### config.mk
export PLATFORM = asap7
export DESIGN_NAME = mem_access_stage
export DESIGN_NICKNAME = d
export VERILOG_FILES = /design/src/rtl/mem_access_stage.sv
export SDC_FILE = /design/constraint.sdc
export NUM_CORES = 1
export LEC_CHECK = 0
export ABC_AREA = 1
export BUFFER_PORTS_ARGS = -buffer_cell BUFx4_ASAP7_75t_R
export CORE_ASPECT_RATIO = 1.75
export CORE_MARGIN = 2.5
export CORE_UTILIZATION = 30
export CORNER = WC
export CTS_BUF_LIST = BUFx16f_ASAP7_75t_R
export CTS_CLUSTER_DIAMETER = 30
export DETAILED_ROUTE_END_ITERATION = 7
export PLACE_DENSITY_LB_ADDON = 0.15
export SLEW_MARGIN = 20
export SYNTH_ARGS = -nofsm -noshare
export SYNTH_HDL_FRONTEND = slang
export SYNTH_SLANG_ARGS = --single-unit
### constraint.sdc
# times in ps, capacitances in fF
create_clock -name clk -period 1175 [get_ports clk]
set_input_delay 117.5 -clock clk [delete_from_list [all_inputs] [get_ports clk]]
set_output_delay 117.5 -clock clk [all_outputs]
set_load 5 [all_outputs]
### src/rtl/mem_access_stage.sv
// MEM-stage load/store unit: issues one single-beat bus transaction per memory
// instruction, stalls the pipeline until it completes, and formats the writeback value.
module mem_access_stage #(
   parameter int TIMEOUT_CYCLES = 255,
   parameter int CNT_W          = 8
) (
   input  logic        clk,
   input  logic        rst,
   input  logic [31:0] PC_MEM,
   input  logic [31:0] AluOutM,
   input  logic [31:0] StoreDataM,
   input  logic [4:0]  RdM,
   input  logic [2:0]  RegWriteM,
   input  logic        MemToRegM,
   input  logic [3:0]  MemWriteM,
   input  logic        LoadNpcM,
   output logic        bus_req,
   output logic        bus_we,
   output logic [31:0] bus_addr,
   output logic [31:0] bus_wdata,
   output logic [3:0]  bus_wstrb,
   input  logic        bus_ready,
   input  logic [31:0] bus_rdata,
   output logic        stall_mem,
   output logic [31:0] ResultM,
   output logic [4:0]  RdOut,
   output logic [2:0]  RegWriteOut,
   output logic        misalign,
   output logic        bus_timeout
);

   typedef enum logic [1:0] {IDLE = 2'd0, BUS = 2'd1, DONE = 2'd2} state_t;

   localparam logic [CNT_W-1:0] CNT_LAST = CNT_W'(TIMEOUT_CYCLES - 1);

   state_t          state_r, state_next_s;
   logic [CNT_W-1:0] cnt_r;
   logic [31:0]     load_q_r;
   logic            mem_op_s, word_s, half_s, misalign_s, start_s, abort_s;

   // Extract the addressed byte/half from the read word and extend it to 32 bits.
   function automatic logic [31:0] fmt_load(input logic [2:0] kind, input logic [1:0] off,
                                            input logic [31:0] word);
      logic [7:0]  b;
      logic [15:0] h;
      b = word[{off, 3'b000} +: 8];
      h = off[1] ? word[31:16] : word[15:0];
      case (kind)
         3'd1:    fmt_load = {{24{b[7]}}, b};
         3'd2:    fmt_load = {{16{h[15]}}, h};
         3'd4:    fmt_load = {24'd0, b};
         3'd5:    fmt_load = {16'd0, h};
         default: fmt_load = word;
      endcase
   endfunction

   // Access classification and alignment check.
   always_comb begin
      mem_op_s   = MemToRegM | (|MemWriteM);
      word_s     = (MemToRegM && (RegWriteM == 3'd3)) || (MemWriteM == 4'b1111);
      half_s     = (MemToRegM && ((RegWriteM == 3'd2) || (RegWriteM == 3'd5)))
                   || (MemWriteM == 4'b0011);
      misalign_s = mem_op_s && ((word_s && (AluOutM[1:0] != 2'b00)) || (half_s && AluOutM[0]));
      start_s    = mem_op_s && !misalign_s;
   end

   // Next-state and stall decode.
   always_comb begin
      state_next_s = state_r;
      stall_mem    = 1'b0;
      abort_s      = 1'b0;
      case (state_r)
         IDLE: begin
            if (start_s) begin
               stall_mem    = 1'b1;
               state_next_s = BUS;
            end else begin
               state_next_s = IDLE;
            end
         end
         BUS: begin
            stall_mem = 1'b1;
            if (bus_ready) begin
               state_next_s = DONE;
            end else if (cnt_r == CNT_LAST) begin
               state_next_s = DONE;
               abort_s      = 1'b1;
            end else begin
               state_next_s = BUS;
            end
         end
         DONE:    state_next_s = IDLE;
         default: state_next_s = IDLE;
      endcase
   end

   // State, bus request registers, timeout counter and captured load data.
   always_ff @(posedge clk or posedge rst) begin
      if (rst) begin
         state_r     <= IDLE;
         bus_req     <= 1'b0;
         bus_we      <= 1'b0;
         bus_addr    <= 32'd0;
         bus_wdata   <= 32'd0;
         bus_wstrb   <= 4'd0;
         load_q_r    <= 32'd0;
         cnt_r       <= '0;
         bus_timeout <= 1'b0;
      end else begin
         state_r     <= state_next_s;
         bus_timeout <= abort_s;
         case (state_r)
            IDLE: begin
               if (start_s) begin
                  bus_req   <= 1'b1;
                  bus_we    <= |MemWriteM;
                  bus_addr  <= {AluOutM[31:2], 2'b00};
                  bus_wdata <= StoreDataM << {AluOutM[1:0], 3'b000};
                  bus_wstrb <= MemWriteM << AluOutM[1:0];
                  cnt_r     <= '0;
               end
            end
            BUS: begin
               if (bus_ready) begin
                  bus_req  <= 1'b0;
                  load_q_r <= fmt_load(RegWriteM, AluOutM[1:0], bus_rdata);
               end else if (cnt_r == CNT_LAST) begin
                  bus_req  <= 1'b0;
                  load_q_r <= 32'd0;
               end else begin
                  cnt_r <= cnt_r + {{(CNT_W-1){1'b0}}, 1'b1};
               end
            end
            default: ;
         endcase
      end
   end

   // Writeback formatting; a timed-out access only reports through DONE.
   always_comb begin
      if (MemToRegM) begin
         ResultM = load_q_r;
      end else if (LoadNpcM) begin
         ResultM = PC_MEM + 32'd4;
      end else begin
         ResultM = AluOutM;
      end
      if (misalign_s || ((state_r == DONE) && bus_timeout)) begin
         RegWriteOut = 3'd0;
      end else begin
         RegWriteOut = RegWriteM;
      end
      RdOut    = RdM;
      misalign = misalign_s;
   end

endmodule

### asap7_excerpts/config.mk
# Excerpt of asap7/config.mk
# A value set with ?= is a default, which the design's own settings replace.
export DONT_USE_CELLS          = *x1p*_ASAP7* *xp*_ASAP7*
export DONT_USE_CELLS          += SDF* ICG*
export IO_PLACER_H             ?= M4
export IO_PLACER_V             ?= M5
export PLACE_DENSITY ?= 0.60
export MIN_ROUTING_LAYER       ?= M2
export MIN_CLK_ROUTING_LAYER   ?= M4
export MAX_ROUTING_LAYER       ?= M7
### asap7_excerpts/tech.lef
# Excerpt of asap7/lef/asap7_tech_1x_201209.lef
LAYER M1
  TYPE ROUTING ;
  DIRECTION VERTICAL ;
  PITCH 0.036 ;
  WIDTH 0.018 ;
END M1
LAYER M2
  TYPE ROUTING ;
  DIRECTION HORIZONTAL ;
  WIDTH 0.018 ;
  PITCH 0.045 0.036 ;
END M2
LAYER M3
  TYPE ROUTING ;
  DIRECTION VERTICAL ;
  PITCH 0.036 ;
  WIDTH 0.018 ;
END M3
LAYER M4
  TYPE ROUTING ;
  DIRECTION HORIZONTAL ;
  PITCH 0.048 ;
  WIDTH 0.024 ;
END M4
LAYER M5
  TYPE ROUTING ;
  DIRECTION VERTICAL ;
  PITCH 0.048 ;
  WIDTH 0.024 ;
END M5
LAYER M6
  TYPE ROUTING ;
  DIRECTION HORIZONTAL ;
  PITCH 0.064 ;
  WIDTH 0.032 ;
END M6
LAYER M7
  TYPE ROUTING ;
  DIRECTION VERTICAL ;
  PITCH 0.064 ;
  WIDTH 0.032 ;
  TYPE ROUTING ;
  DIRECTION VERTICAL ;
END M7
# Excerpt of asap7/lef/asap7sc7p5t_28_R_1x_220121a.lef
SITE asap7sc7p5t
  CLASS CORE ;
  SIZE 0.054 BY 0.270 ;
END asap7sc7p5t
### asap7_excerpts/setRC.tcl
# Excerpt of asap7/setRC.tcl
# Resistance in kohm and capacitance in fF, per um of wire. Final timing uses extracted values instead.
set_layer_rc -layer M2 -resistance 4.62311E-02 -capacitance 1.84542E-01
set_layer_rc -layer M3 -resistance 3.63251E-02 -capacitance 1.53955E-01
set_layer_rc -layer M4 -resistance 2.03083E-02 -capacitance 1.89434E-01
set_layer_rc -layer M5 -resistance 1.93005E-02 -capacitance 1.71593E-01
set_layer_rc -layer M6 -resistance 1.18619E-02 -capacitance 1.76146E-01
set_layer_rc -layer M7 -resistance 1.25311E-02 -capacitance 1.47030E-01
set_wire_rc -signal -resistance 3.23151E-02 -capacitance 1.73323E-01
set_wire_rc -clock -resistance 5.13971E-02 -capacitance 1.44549E-01
### asap7_excerpts/cells.lib
/* Excerpt of the cell library that the flow read, with its values unchanged. Cells: for some kinds
   of gate, the type with the most total area after synthesis (run 1). Some cells of the worst setup
   path after layout (run 1) are included. Some of that path's arcs have their delay table, in full.
   Where several tables fit an arc's edges, the slowest sets its delay; tables that set no delay on
   this path are left out. Units and nominal conditions, the same in each file, are given once.
   Other cells, attributes and tables are omitted. */
/* asap7/lib/NLDM/asap7sc7p5t_AO_RVT_SS_nldm_211120.lib.gz */
library (asap7sc7p5t_AO_RVT_SS_nldm_211120) {
  delay_model : table_lookup;
  capacitive_load_unit (1,ff);
  leakage_power_unit : "1pW";
  time_unit : "1ps";
  voltage_unit : "1V";
  input_threshold_pct_fall : 50;
  input_threshold_pct_rise : 50;
  nom_temperature : 100;
  nom_voltage : 0.63;
  output_threshold_pct_fall : 50;
  output_threshold_pct_rise : 50;
  slew_lower_threshold_pct_fall : 10;
  slew_lower_threshold_pct_rise : 10;
  slew_upper_threshold_pct_fall : 90;
  slew_upper_threshold_pct_rise : 90;
  operating_conditions (PVT_0P63V_100C) {
    process : 1;
    temperature : 100;
    voltage : 0.63;
  }
  lu_table_template (delay_template_7x7_x1) {
    variable_1 : input_net_transition;
    variable_2 : total_output_net_capacitance;
  }
  cell (AOI21x1_ASAP7_75t_R) {
    area : 0.11664;
    leakage_power () {
      value : 1808.77;
    }
    pin (Y) {
      direction : output;
      function : "(!A1 * !B) + (!A2 * !B)";
    }
    pin (A1) {
      direction : input;
      capacitance : 1.02945;
    }
    pin (A2) {
      direction : input;
      capacitance : 0.885352;
    }
    pin (B) {
      direction : input;
      capacitance : 1.06635;
    }
  }
  cell (AOI22x1_ASAP7_75t_R) {
    area : 0.1458;
    pin (Y) {
      direction : output;
      function : "(!A1 * !B1) + (!A1 * !B2) + (!A2 * !B1) + (!A2 * !B2)";
      timing () {
        related_pin : "B1";
        timing_sense : negative_unate;
        timing_type : combinational;
        when : "(!A1 * !A2 * B2)";
        cell_fall (delay_template_7x7_x1) {
          index_1 ("5, 10, 20, 40, 80, 160, 320");
          index_2 ("0.72, 1.44, 2.88, 5.76, 11.52, 23.04, 46.08");
          values ( \
            "12.7066, 15.916, 22.2478, 34.8473, 59.9765, 110.196, 210.526", \
            "14.0666, 17.2714, 23.6393, 36.2479, 61.3982, 111.586, 211.92", \
            "16.7163, 19.9319, 26.2846, 38.9414, 64.1131, 114.227, 214.667", \
            "20.9803, 24.7628, 31.6455, 44.3339, 69.4117, 119.577, 219.983", \
            "27.2258, 32.1011, 40.182, 54.6302, 80.0595, 130.326, 230.624", \
            "36.2821, 42.5535, 53.2312, 71.0579, 100.178, 152.284, 252.52", \
            "48.3464, 56.8725, 71.1335, 94.4469, 130.744, 192.134, 295.679" \
          );
        }
      }
    }
    pin (A1) {
      direction : input;
      capacitance : 0.987656;
    }
    pin (A2) {
      direction : input;
      capacitance : 1.12209;
    }
    pin (B1) {
      direction : input;
      capacitance : 0.901128;
    }
    pin (B2) {
      direction : input;
      capacitance : 1.03835;
    }
  }
}
/* asap7/lib/NLDM/asap7sc7p5t_OA_RVT_SS_nldm_211120.lib.gz */
library (asap7sc7p5t_OA_RVT_SS_nldm_211120) {
  cell (OAI21x1_ASAP7_75t_R) {
    area : 0.11664;
    leakage_power () {
      value : 1909.21;
    }
    pin (Y) {
      direction : output;
      function : "(!A1 * !A2) + (!B)";
    }
    pin (A1) {
      direction : input;
      capacitance : 1.02824;
    }
    pin (A2) {
      direction : input;
      capacitance : 0.874367;
    }
    pin (B) {
      direction : input;
      capacitance : 1.16756;
    }
  }
}
/* asap7/lib/NLDM/asap7sc7p5t_SEQ_RVT_SS_nldm_220123.lib */
library (asap7sc7p5t_SEQ_RVT_SS_nldm_220123) {
  cell (DFFASRHQNx1_ASAP7_75t_R) {
    area : 0.37908;
    leakage_power () {
      value : 4004.39;
    }
    pin (QN) {
      direction : output;
      function : "IQN";
    }
    pin (CLK) {
      direction : input;
      capacitance : 0.433982;
    }
    pin (D) {
      direction : input;
      capacitance : 0.527811;
    }
    pin (RESETN) {
      direction : input;
      capacitance : 0.704025;
    }
    pin (SETN) {
      direction : input;
      capacitance : 1.02641;
    }
    ff (IQN,IQNN) {
      clear : "!SETN";
      clocked_on : "CLK";
      next_state : "!D";
      preset : "!RESETN";
    }
  }
}
/* asap7/lib/NLDM/asap7sc7p5t_SIMPLE_RVT_SS_nldm_211120.lib.gz */
library (asap7sc7p5t_SIMPLE_RVT_SS_nldm_211120) {
  lu_table_template (delay_template_7x7_x1) {
    variable_1 : input_net_transition;
    variable_2 : total_output_net_capacitance;
  }
  cell (NAND2x1_ASAP7_75t_R) {
    area : 0.08748;
    leakage_power () {
      value : 1019.9;
    }
    pin (Y) {
      direction : output;
      function : "(!A) + (!B)";
    }
    pin (A) {
      direction : input;
      capacitance : 0.924899;
    }
    pin (B) {
      direction : input;
      capacitance : 0.924444;
    }
  }
  cell (NOR2x1_ASAP7_75t_R) {
    area : 0.08748;
    leakage_power () {
      value : 1352.53;
    }
    pin (Y) {
      direction : output;
      function : "(!A * !B)";
    }
    pin (A) {
      direction : input;
      capacitance : 0.940205;
    }
    pin (B) {
      direction : input;
      capacitance : 0.955654;
    }
  }
  cell (OR3x1_ASAP7_75t_R) {
    area : 0.08748;
    pin (Y) {
      direction : output;
      function : "(A) + (B) + (C)";
      timing () {
        related_pin : "B";
        timing_sense : positive_unate;
        timing_type : combinational;
        cell_rise (delay_template_7x7_x1) {
          index_1 ("5, 10, 20, 40, 80, 160, 320");
          index_2 ("0.72, 1.44, 2.88, 5.76, 11.52, 23.04, 46.08");
          values ( \
            "19.8932, 24.8059, 34.2195, 52.7341, 89.5869, 163.172, 310.237", \
            "21.7211, 26.6396, 36.0618, 54.5855, 91.4299, 165.025, 312.091", \
            "25.2078, 30.1148, 39.5454, 58.0915, 94.9967, 168.603, 315.676", \
            "31.0905, 36.0823, 45.5107, 64.0723, 100.959, 174.564, 321.65", \
            "38.9931, 43.9924, 53.4886, 72.1507, 109.095, 182.696, 329.793", \
            "49.6791, 54.8509, 64.3752, 82.9802, 120.016, 193.734, 340.857", \
            "63.4754, 69.2172, 78.9848, 97.4366, 134.299, 208.083, 355.273" \
          );
        }
      }
    }
    pin (A) {
      direction : input;
      capacitance : 0.549179;
    }
    pin (B) {
      direction : input;
      capacitance : 0.510903;
    }
    pin (C) {
      direction : input;
      capacitance : 0.511424;
    }
  }
}
After elaboration in Yosys (flattened, before gate mapping)
Index checks and enable logic that the tools add are counted.
{"block": "word_totals", "ff_bits": 111, "latchBits": 0, "ram_bits": 0, "romBits": 0, "in_bits": 145, "output_inout_bits": 113, "elab_cells": 75, "memories": 0}
{"block": "classes", "n_addsub": 2, "mul": 0, "div": 0, "order_cmp": 0, "n_eq_ne": 14, "n_shift": 3, "mux": 24, "n_bitwise": 1, "n_reduce_logical": 22}
{"operator": "2-to-1 mux 32 bit", "count": 4}
{"operator": "one-hot mux 32 bit (4 select lines)", "count": 1}
{"operator": "adder 32 x 3 -> 32 bit (second input constant)", "count": 1}
{"operator": "indexed part select 32 x 6 -> 8 bit", "count": 1}
{"operator": "left shift 32 x 5 -> 32 bit", "count": 1}
{"operator": "2-to-1 mux 8 bit", "count": 3}
{"operator": "2-to-1 mux 16 bit", "count": 1}
{"operator": "one-hot mux 8 bit (2 select lines)", "count": 1}
{"operator": "adder 8 x 1 -> 8 bit (second input constant)", "count": 1}
{"operator": "equality test 8 bit (second input constant)", "count": 1}
{"operator": "2-to-1 mux 1 bit", "count": 8}
{"operator": "logical AND 1 bit", "count": 7}
{"operator": "equality test 3 x 2 -> 1 bit (second input constant)", "count": 2}
{"operator": "equality test 3 bit (second input constant)", "count": 2}
{"operator": "!= test 2 bit (second input constant)", "count": 3}
{"operator": "nonzero test 2 bit", "count": 3}
{"operator": "logical OR 1 bit", "count": 5}
{"operator": "equality test 4 x 2 -> 1 bit (second input constant)", "count": 1}
{"operator": "equality test 4 bit (second input constant)", "count": 1}
{"operator": "2-to-1 mux 2 bit", "count": 2}
{"operator": "one-hot mux 1 bit (2 select lines)", "count": 2}
{"operator": "one-hot mux 2 bit (2 select lines)", "count": 1}
{"operator": "AND reduction 2 bit", "count": 2}
{"operator": "AND reduction 4 bit", "count": 1}
{"operator": "other kinds (11)", "count": 11}

Depth between registers and ports, before layout
Gate-level depths: netlist (run 1).
{"block": "depth", "depth_word": 11, "depth_mapped": 11, "depth_no_buf": 10}

Worst setup path before layout (run 1)
No wires, ideal clock.
{"block": "synth_timing", "kind": "in2out", "from": "in PC_MEM[5]", "to": "out ResultM[31]", "arrival_time_ps": 410.0, "required_ps": 1057.5, "setup_slack_ps": 647.5, "path_stages": 8, "path_buffers": 0, "cell_sequence": "NAND2x1 -> NOR2x1 -> NAND2x1 -> NOR2x1 -> NAND3x1 -> AND2x2 -> NOR2x1 -> OAI21x1"}
{"block": "synth_between", "elab_chain_cells": 3}
{"item": "start: declaration", "line": "9", "text": "input logic [31:0] PC_MEM,"}
{"item": "adder 32 x 3 -> 32 bit", "line": "144", "text": "ResultM = PC_MEM + 32'd4;"}
{"item": "2-to-1 mux 32 bit", "line": "143", "text": "end else if (LoadNpcM) begin"}
{"item": "2-to-1 mux 32 bit", "line": "141", "text": "if (MemToRegM) begin"}
{"item": "end: declaration", "line": "25", "text": "output logic [31:0] ResultM,"}
Every way passes these cells.

Worst setup path after layout (run 1)
{"block": "layout_timing", "from": "in LoadNpcM", "to": "out ResultM[4]"}
{"block": "layout_between", "elab_chain_cells": 2}
{"item": "start: declaration", "line": "16", "text": "input logic LoadNpcM,"}
{"item": "2-to-1 mux 32 bit", "line": "143"}
{"item": "2-to-1 mux 32 bit", "line": "141"}
Every way passes these cells.

Cells and area after synthesis (run 1), for the excerpt's cell types
{"lib_cell": "DFFASRHQNx1", "count": 111, "total_area_um2": 42.078}
{"lib_cell": "NAND2x1", "count": 226, "total_area_um2": 19.770}
{"lib_cell": "OAI21x1", "count": 149, "total_area_um2": 17.379}
{"lib_cell": "AOI21x1", "count": 51, "total_area_um2": 5.949}
{"lib_cell": "NOR2x1", "count": 65, "total_area_um2": 5.686}
{"lib_cell": "OR3x1", "count": 19, "total_area_um2": 1.662}
{"lib_cell": "AOI22x1", "count": 10, "total_area_um2": 1.458}
{"lib_cell": "other types (25)", "count": 460, "total_area_um2": 37.004}
{"lib_cell": "total", "count": 1091, "total_area_um2": 130.987}

Cell delays on the worst setup path of the routed design (run 1)
Extracted parasitics: loads include the wires, and delays are computed at the effective capacitance, not at the whole load.
{"block": "layout_path_start", "kind": "in2out", "input_arrival_ps": 117.5}
{"lib_cell": "BUFx4", "arc": "A to Y", "edge_in_out": "fall to fall", "wire_delay_in_ps": 0.1, "in_slew_ps": 0.2, "fanout": 29, "load_cap_fF": 29.04, "cell_delay_ps": 72.1}
{"lib_cell": "INVx2", "arc": "A to Y", "edge_in_out": "fall to rise", "wire_delay_in_ps": 9.9, "in_slew_ps": 95.8, "fanout": 24, "load_cap_fF": 27.45, "cell_delay_ps": 123.4}
{"lib_cell": "BUFx2", "arc": "A to Y", "edge_in_out": "rise to rise", "wire_delay_in_ps": 6.7, "in_slew_ps": 217.1, "fanout": 13, "load_cap_fF": 13.73, "cell_delay_ps": 107.3}
{"lib_cell": "OR3x1", "arc": "B to Y", "edge_in_out": "rise to rise", "wire_delay_in_ps": 5.7, "in_slew_ps": 112.9, "fanout": 1, "load_cap_fF": 1.16, "cell_delay_ps": 46.5}
{"lib_cell": "AOI22x1", "arc": "B1 to Y", "edge_in_out": "rise to fall", "wire_delay_in_ps": 0.1, "in_slew_ps": 23.7, "fanout": 1, "load_cap_fF": 0.91, "cell_delay_ps": 18.3}
{"lib_cell": "BUFx4", "arc": "A to Y", "edge_in_out": "fall to fall", "wire_delay_in_ps": 0.1, "in_slew_ps": 48.8, "fanout": 1, "load_cap_fF": 5.47, "cell_delay_ps": 59.9}
{"block": "layout_path_end", "arrival_time_ps": 568.8, "required_ps": 1057.5, "setup_slack_ps": 488.7}

==> qor.yml, run 1 <==
status: "completed"
hp-class: "register to register"
synth_top_area_cell: "DFFASRHQNx1"
syn_area_um2: 131
irDropWorstVdd_mv: 1.08
ios: 258
viasPerCell: 6.49
hold_buffers: 0
rsz0062_at_grt: "false"
nNetsFinal: 1549
ctsResizeCount: 0
grt_max_degree: 61
placed_area_um2: 162
drtPass1Iterations: 4
fmax_ghz: 1.46
m3WireLength_um: 2230
cts.sinks: 111
core_area_um2: 429
final_common_cell: "BUFx4"
period_minus_slack_ps: 686
grt_pass1_wl_um: 6400
fp-row-count: 101
cts_tree: "done"
cp.arrival_ps: 569
cts_buffers: 9
maxSlewViolCount: 0
fin_setup_tns_ps: 0
fin_util: 0.391
fill_cells: 2342
tightest_slew_ps: 243
ys_seq_area_frac: 0.321
h-tree-depth: 3
clockBufferDepth: 2
n_antenna_cell: 0
timing.final.hold_violations: 0
critPathKind: "primary input to output pin"
clk_latency_ps: 73
ys_top_cells_by_area: "DFFASRHQNx1 32%, NAND2x1 15%, OAI21x1 13%, AOI21x1 4.5%, NOR2x1 4.3%"
syn_avg_cell_area_um2: 0.120
io_buffer_count: 245
powerDensity_mw_per_mm2: 3290
clk_pin_slew_worst_paths_ps: 24
fp.dieW_um: 20.8
cp_max_fo: 29
timing.hold.ws_ps: 80.7
overflow: 0
slew_headroom: 0.241
dp_hpwl_um: 3740
place_congestion: 0.549
dr.max_layer_used: "M5"
initial_core_util: 0.306
design_area_um2: 168
ys.warnings.count: 1
drt-m2-wl_um: 1540
fin_skew_ps: 7.02
synth_cell_types: 32
cts_root_buf: "BUFx16f"
routed_wl_um: 4480
drt_iter0_drc: 196
crit_required_ps: 1058
drive_gt1_frac: 0.280
grt_pass1_vias: 9677
route.detailed.drc: 0
die_y_um: 32.6
syn_inst: 1091
wl_per_cell_um: 2.78
syn_to_final_growth_pct: 28.0
design.die.area_um2: 679
synth_top_area_frac: 0.321
maxCapViolations: 0
finalCritPeriodShare: 0.584
antenna_left: 0
layout_common_cells: "245 x BUFx4, 226 x NAND2x1, 149 x OAI21x1, 124 x INVx1"
setup_violations: 0
synthArstFlopShare: 1.00
cp-end-kind: "output pin"
cts_setup_buffers: 0
via_count: 10452
route.m4.wl_um: 515
grt_usage: 0.0780
ys.flop_type: "DFFASRHQNx1"
start_kind: "primary input"
synth-seq-cells: 111
leakage_nw: 1690
-- cell type report --
type                            count  area (um^2)  area share
Clock buffer                        9         2.89      0.0172
Clock inverter                      7         2.19      0.0130
Inverter                          132         5.92      0.0353
Multi-Input combinational cell    778         77.3       0.461
Sequential cell                   111         42.1       0.251
Tap cell                          202         5.89      0.0351
Tie cell                          113         4.94      0.0295
Timing Repair Buffer              259         26.4       0.158
-- kinds of logic (layout without fill, tap and decap cells) --
| group | count (synthesis) | count (layout) | synth area share |
|---|---|---|---|
| buf+inv | 200 | 407 | 0.0882 |
| flops | 111 | 111 | 0.321 |
| compound gates | 310 | 310 | 0.262 |
| simple gates | 461 | 461 | 0.319 |
| other cells | 2 | 113 | 0.000668 |
| xor+xnor | 7 | 7 | 0.00857 |
-- power breakdown --
part            total, W  internal [W]  switching (W)
Combinational   0.000301      0.000116       0.000183
Sequential      0.000163      0.000138      0.0000245
Clock          0.0000880     0.0000463      0.0000417
-- flip-flops by register name, indices dropped and copies added (netlist names) --
name,flops
state_r,2
bus_addr,30
cnt_r,8
bus_wstrb,4
bus_we,1
bus_wdata,32
bus_req,1
bus_timeout,1
load_q_r,32
-- Yosys cell counts (4+ instances only) --
library cell	instances
OR2x2	21
INVx1	128
AND2x2	45
BUFx2	51
NOR2x1	65
AND3x1	59
BUFx3	9
AOI21x1	51
AOI22x1	10
BUFx6f	5
NAND2x1	226
AND4x1	4
DFFASRHQNx1	111
OAI21x1	149
NOR3x1	7
AO21x1	63
OR3x1	19
XNOR2x2	4
OA21x2	24
INVx2	4
NAND2x2	4
OA211x2	9
NAND3x1	9
-- critical path, stage by stage --
cell,delay (ps)
BUFx4,72
INVx2,123
BUFx2,107
OR3x1,46
AOI22x1,18
BUFx4,60
-- metal layers --
layer / global-route usage / vias up
M1: - / 4025
M2: 0.149 / 5849
M3: 0.163 / 483
M4: 0.0423 / 95
M5: 0.0246 / 0
M6: 0 / 0
M7: 0 / -
-- through the flow --
stage	std cells	total power [W]	worst slack (ps)
floorplan	1202	0.000379	534
global placement	1593	0.000468	492
detailed placement	1593	0.000469	490
CTS	1609	0.000558	490
global route	1611	0.000576	475
finish	1611	0.000551	489
-- path summary, 6_finish.rpt --
| check | startpoint | end | slack [ps] | depth (start not counted) |
|---|---|---|---|---|
| max in group asynchronous | rst | bus_wdata[30] | 862 | 3 |
| setup reg to reg | state_r[1] | cnt_r[4] | 628 | 8 |
| setup / recovery | LoadNpcM | ResultM[4] | 489 | 6 |
| hold / removal | bus_addr[25] | bus_addr[25] | 81 | 1 |
| min in group asynchronous | rst | bus_addr[26] | 89 | 2 |
| hold reg to reg | bus_addr[25] | bus_addr[25] | 81 | 1 |
(Power assumes the default switching activity.)
==> run 2: changes to the inputs <==
==> constraint.sdc (replaced) <==
# times in ps, capacitances in fF
create_clock -name clk -period 670 [get_ports clk]
set_input_delay 67 -clock clk [delete_from_list [all_inputs] [get_ports clk]]
set_output_delay 67 -clock clk [all_outputs]
set_load 5 [all_outputs]
==> qor.yml, run 2 (same netlist as run 1, synthesis figures left out) <==
hold_buffers: 0
initial_core_util: 0.306
clk_pin_slew_worst_paths_ps: 27
powerDensity_mw_per_mm2: 5780
layout_common_cells: "245 x BUFx4, 226 x NAND2x1, 149 x OAI21x1, 124 x INVx1"
fill_cells: 2297
drtPass1Iterations: 4
syn_to_final_growth_pct: 29.4
cp_max_fo: 7
grt_usage: 0.0776
core_area_um2: 429
routed_wl_um: 4470
drt-m2-wl_um: 1530
fp-row-count: 101
grt_pass1_vias: 9819
critPathKind: "primary input to output pin"
reg2reg_to: "bus_addr[20]"
rsz0062_at_grt: "false"
route.m4.wl_um: 508
crit_required_ps: 603
finalCritPeriodShare: 0.796
fmax_ghz: 1.87
viasPerCell: 6.44
io_buffer_count: 245
route.detailed.drc: 0
via_count: 10464
cts.sinks: 111
grt_max_degree: 54
tightest_slew_ps: 230
ctsResizeCount: 0
maxSlewViolCount: 0
dp_hpwl_um: 3780
clockBufferDepth: 2
place_congestion: 0.552
cts_buffers: 9
antenna_left: 0
timing.final.ws_setup_ps: 136
ff_latch_area_um2: 42.1
reg2reg_depth: 7
fp.dieW_um: 20.8
overflow: 0
irDropWorstVdd_mv: 2.15
drive_gt1_frac: 0.287
slew_headroom: 0.282
rrSetupSlack_ps: 177
grt_pass1_wl_um: 6350
fin_setup_tns_ps: 0
start_kind: "primary input"
fin_skew_ps: 5.89
die_y_um: 32.6
placed_area_um2: 164
hp-class: "primary input to asynchronous set/reset pin"
final_common_cell: "BUFx4"
cts_root_buf: "BUFx16f"
cts_tree: "done"
h-tree-depth: 3
wl_per_cell_um: 2.75
leakage_nw: 1730
timing.final.hold_violations: 0
design_area_um2: 169
design.die.area_um2: 679
place_ws_ps: 99.8
clk_latency_ps: 71
m3WireLength_um: 2240
maxCapViolations: 0
cts_setup_buffers: 0
n_antenna_cell: 0
r2r-start: "state_r[1]"
nNetsFinal: 1564
status: "completed"
ios: 258
largestRegisters: "bus_wdata: 32 flops, load_q_r: 32 flops, bus_addr: 30 flops"
period_minus_slack_ps: 534
cp.arrival_ps: 467
multiInputGateArea_um2: 77.3
cp-end-kind: "output pin"
drt_iter0_drc: 172
setup_violations: 0
==> run 2: cell types whose count changed in the layout (fill, tap and decap cells not counted), moves of 2 or more <==
| cell | previous run | this run |
|---|---|---|
| BUFx10 | 2 | 0 |
| BUFx2 | 8 | 13 |
| BUFx6f | 0 | 5 |
| BUFx16f | 9 | 11 |
| BUFx3 | 1 | 5 |
| CKINVDCx5p33 | 2 | 0 |
==> run 2: area by class of cell <==
cell class | instances | share of cell area
clock buffers | 9 | 0.0170
clock inverters | 7 | 0.0134
inverters | 132 | 0.0349
multi-input cells | 778 | 0.456
flip-flops and latches | 111 | 0.248
well taps | 202 | 0.0348
tie cells | 113 | 0.0292
repair buffers | 274 | 0.167
==> run 2: routing by layer <==
metal | up-vias | global-route usage | part of all wire
M1 | 4055 | - | -
M2 | 5819 | 0.147 | 0.34
M3 | 495 | 0.164 | 0.50
M4 | 95 | 0.0419 | 0.11
M5 | 0 | 0.0244 | 0.042
M6 | 0 | 0 | 0
M7 | - | 0 | 0
==> run 2: worst max-delay path by stage <==
stage	start	endpoint	slack, ps	cells after the start
detailed placement	MemToRegM	bus_addr[20]	100	11
global placement	MemToRegM	bus_addr[16]	107	11
finish	PC_MEM[6]	ResultM[31]	136	10
CTS	PC_MEM[5]	ResultM[31]	138	10
floorplan	rst	bus_addr[10]	80	1
global route	PC_MEM[8]	ResultM[31]	125	10
==> run 2: critical path, stage by stage <==
cell	delay, ps
BUFx4	40
NAND2x1	28
NOR2x1	30
NAND2x1	36
NOR2x1	56
NAND3x1	71
AND2x2	47
NOR2x1	21
OAI21x1	19
BUFx4	47
==> run 2: power breakdown <==
part	total, W	switching (W)	internal, W
registers	0.000284	0.0000421	0.000242
logic	0.000536	0.000323	0.000212
clock network	0.000159	0.0000765	0.0000823
total	0.000979	0.000442	0.000536
==> run 2: stage by stage <==
stage                     hold WS, ps  utilization  total power (W)  instances
after CTS                        33.4        0.394         0.000990       1624
after global routing            0.477        0.396          0.00102       1626
final                            3.60        0.396         0.000979       1626
after floorplan                  76.5            -         0.000664       1202
after detailed placement         83.1        0.382         0.000831       1608
after global placement           82.3        0.382         0.000828       1608
==> run 3: changes to the inputs <==
--- a/config.mk
+++ b/config.mk
@@ -5,7 +5,7 @@
 export SDC_FILE = /design/constraint.sdc
 export NUM_CORES = 1
 export LEC_CHECK = 0
-export ABC_AREA = 1
+export ABC_AREA = 0
 export BUFFER_PORTS_ARGS = -buffer_cell BUFx4_ASAP7_75t_R
 export CORE_ASPECT_RATIO = 1.75
 export CORE_MARGIN = 2.5
==> constraint.sdc (replaced) <==
# times in ps, capacitances in fF
create_clock -name clk -period 550 [get_ports clk]
set_input_delay 55 -clock clk [delete_from_list [all_inputs] [get_ports clk]]
set_output_delay 55 -clock clk [all_outputs]
set_load 5 [all_outputs]
==> qor.yml, run 3 <==
grt_max_degree: 55
hp-class: "primary input to asynchronous set/reset pin"
grt_pass1_vias: 8462
drive_gt1_frac: 0.399
tightest_slew_ps: 201
worst-path-buf-inv: 2
largestRegisters: "bus_wdata: 32 flops, load_q_r: 32 flops, bus_addr: 30 flops"
routed_wl_um: 4210
io_buffer_count: 245
fin_setup_tns_ps: 0
fmax_ghz: 1.89
sw_frac_of_total: 0.413
power.internal_w: 0.000678
crit_family: "simple AND/OR/NAND/NOR gates"
p_sw_w: 0.000477
synth-seq-cells: 111
synth_most_common_cell: "INVx1"
n_antenna_cell: 0
reg2reg_depth: 5
synth-compound-area-share: 0.300
h-tree-depth: 3
place_congestion: 0.576
reg2reg_to: "cnt_r[7]"
cp-end-kind: "output pin"
ys_top_cells_by_area: "DFFASRHQNx1 38%, AO21x1 7.1%, BUFx2 5.4%, AO221x1 5.3%, INVx1 5.1%"
final_common_cell: "BUFx4"
synthSimpleGateAreaFrac: 0.158
core_area_um2: 362
cp-startpoint: "PC_MEM[12]"
ys.flop_type: "DFFASRHQNx1"
start_kind: "primary input"
route.detailed.drc: 0
maxSlewViolCount: 0
instances_no_fill: 1337
path_depth: 8
initial_core_util: 0.304
ios: 258
clkPwrFrac: 0.149
powerDensity_mw_per_mm2: 7980
max_stage_delay_ps: 75
timing.final.hold_violations: 0
wl_per_cell_um: 3.15
maxCapViolations: 0
fin_skew_ps: 6.02
clk_pin_slew_worst_paths_ps: 19
cts_setup_buffers: 0
ctsResizeCount: 0
cts_root_buf: "BUFx16f"
setup_violations: 0
synthXorXnorAreaFrac: 0.0511
rrSetupSlack_ps: 68
syn_avg_cell_area_um2: 0.131
ys.warnings.count: 1
slew_headroom: 0.373
layout_common_cells: "245 x BUFx4, 126 x INVx1, 111 x DFFASRHQNx1, 111 x TIEHIx1, 88 x AO21x1"
fin_util: 0.400
r2r-start: "cnt_r[5]"
comb_power_share: 0.552
cp_cell_sequence: "BUFx4 -> AND4x1 -> AND5x1 -> AND4x2 -> AND5x1 -> XOR2x1 -> AO221x2 -> BUFx4"
dp_cells: 1321
rsz0062_at_grt: "false"
syn_to_final_growth_pct: 31.6
cp.arrival_ps: 475
cp-endpoint: "ResultM[25]"
fp-row-count: 93
synth_top_area_frac: 0.382
cp_max_fo: 5
syn_area_um2: 110
crit_required_ps: 495
status: "completed"
cts.sinks: 111
drtPass1Iterations: 5
synth_top_area_cell: "DFFASRHQNx1"
clockBufferDepth: 2
drt_iter0_drc: 332
synthTopCellsByCount: "128 x INVx1, 111 x DFFASRHQNx1, 89 x AO21x1"
design.die.area_um2: 591
syn_inst: 840
hold_buffers: 0
leakage_nw: 1460
synthArstFlopShare: 1.00
viasPerCell: 7.21
grt_pass1_wl_um: 5840
die_y_um: 30.3
fp.dieW_um: 19.5
via_count: 9634
dp_hpwl_um: 3320
slowest_stage: "AND5x1"
critPathKind: "primary input to output pin"
antenna_left: 0
ys_seq_area_frac: 0.382
synth_cell_types: 36
cts_tree: "done"
period_minus_slack_ps: 530
overflow: 0
nNetsFinal: 1291
p_seq_frac: 0.299
irDropWorstVdd_mv: 2.37
synth_adder_area_share: 0.00119
finalCritPeriodShare: 0.963
cts_buffers: 9
grt_usage: 0.0820
clk_latency_ps: 71
synth_comb_area_leader: "compound AO/OA/AOI/OAI gates"
==> run 3: changes by cell type in the layout (fill, tap and decap cells not counted), sizes merged, moves of 25 or more <==
cell and delta:
AO221 +41, AO21 +25, NAND2 -199, NOR2 -58, OAI21 -144
==> run 3: layout make-up <==
| type | instances | area (um^2) |
|---|---|---|
| multi-input combinational | 515 | 56.2 |
| sequential | 111 | 42.1 |
| tap | 186 | 5.42 |
| inverter | 128 | 5.67 |
| timing repair buffer | 268 | 27.1 |
| tie | 113 | 4.94 |
| clock inverter | 7 | 0.612 |
| fill | 1919 | 217 |
| clock buffer | 9 | 2.89 |
==> run 3: layer usage <==
metal | global-route usage | wire length, um | vias to the layer above | share of wire
M6 | 0 | 0 | 0 | 0
M5 | 0.0232 | 152 | 0 | 0.036
M1 | - | - | 3428 | -
M4 | 0.0575 | 623 | 79 | 0.15
M2 | 0.168 | 1530 | 5459 | 0.36
M3 | 0.155 | 1910 | 668 | 0.45
M7 | 0 | 0 | - | 0
==> run 3: logic make-up (layout without fill, tap and decap cells) <==
group,Yosys count,in the layout
AO/OA/AOI/OAI,292,292
buffers and inverters,212,412
AND/OR/NAND/NOR,187,187
flip-flops,111,111
XOR/XNOR,35,35
other,2,113
adder cells (fa/ha/maj),1,1
==> run 3: worst min path at each step <==
| stage | startpoint | to | slack, ps | cells past startpoint |
|---|---|---|---|---|
| finish | rst | bus_wdata[27] | 24 | 2 |
| global route | rst | bus_wdata[27] | 23 | 2 |
| CTS | AluOutM[19] | bus_addr[19] | 22 | 2 |
| detailed placement | bus_wdata[11] | bus_wdata[11] | 84 | 1 |
| global placement | bus_wdata[10] | bus_wdata[10] | 83 | 1 |
| floorplan | AluOutM[10] | bus_addr[10] | 70 | 1 |
==> run 3: through the flow <==
step | instance area, um^2 | hold WS, ps | power (W) | worst slack, ps
after global routing | 145 | 22.7 | 0.00120 | 13.0
final | 145 | 24.2 | 0.00116 | 20.2
after detailed placement | 141 | 84.2 | 0.000996 | 23.2
after global placement | 141 | 83.2 | 0.000995 | 22.5
after floorplan | 115 | 69.8 | 0.000799 | 66.4
after CTS | 145 | 21.6 | 0.00117 | 22.5
==> run 3: power by group through the flow <==
stage               clock, W  sequential [W]  combinational [W]
finish              0.000172        0.000346           0.000639
global route        0.000180        0.000351           0.000668
CTS                 0.000174        0.000347           0.000648
detailed placement         0        0.000351           0.000646
global placement           0        0.000350           0.000645
floorplan                  0        0.000345           0.000453
==> run 3: worst register-to-register path, stage delays in order (launching register included) <==
cell and delay, ps:
DFFASRHQNx1 114, OR4x1 73, OR5x1 95, AND3x1 51
AO21x1 77, OAI22x1 36
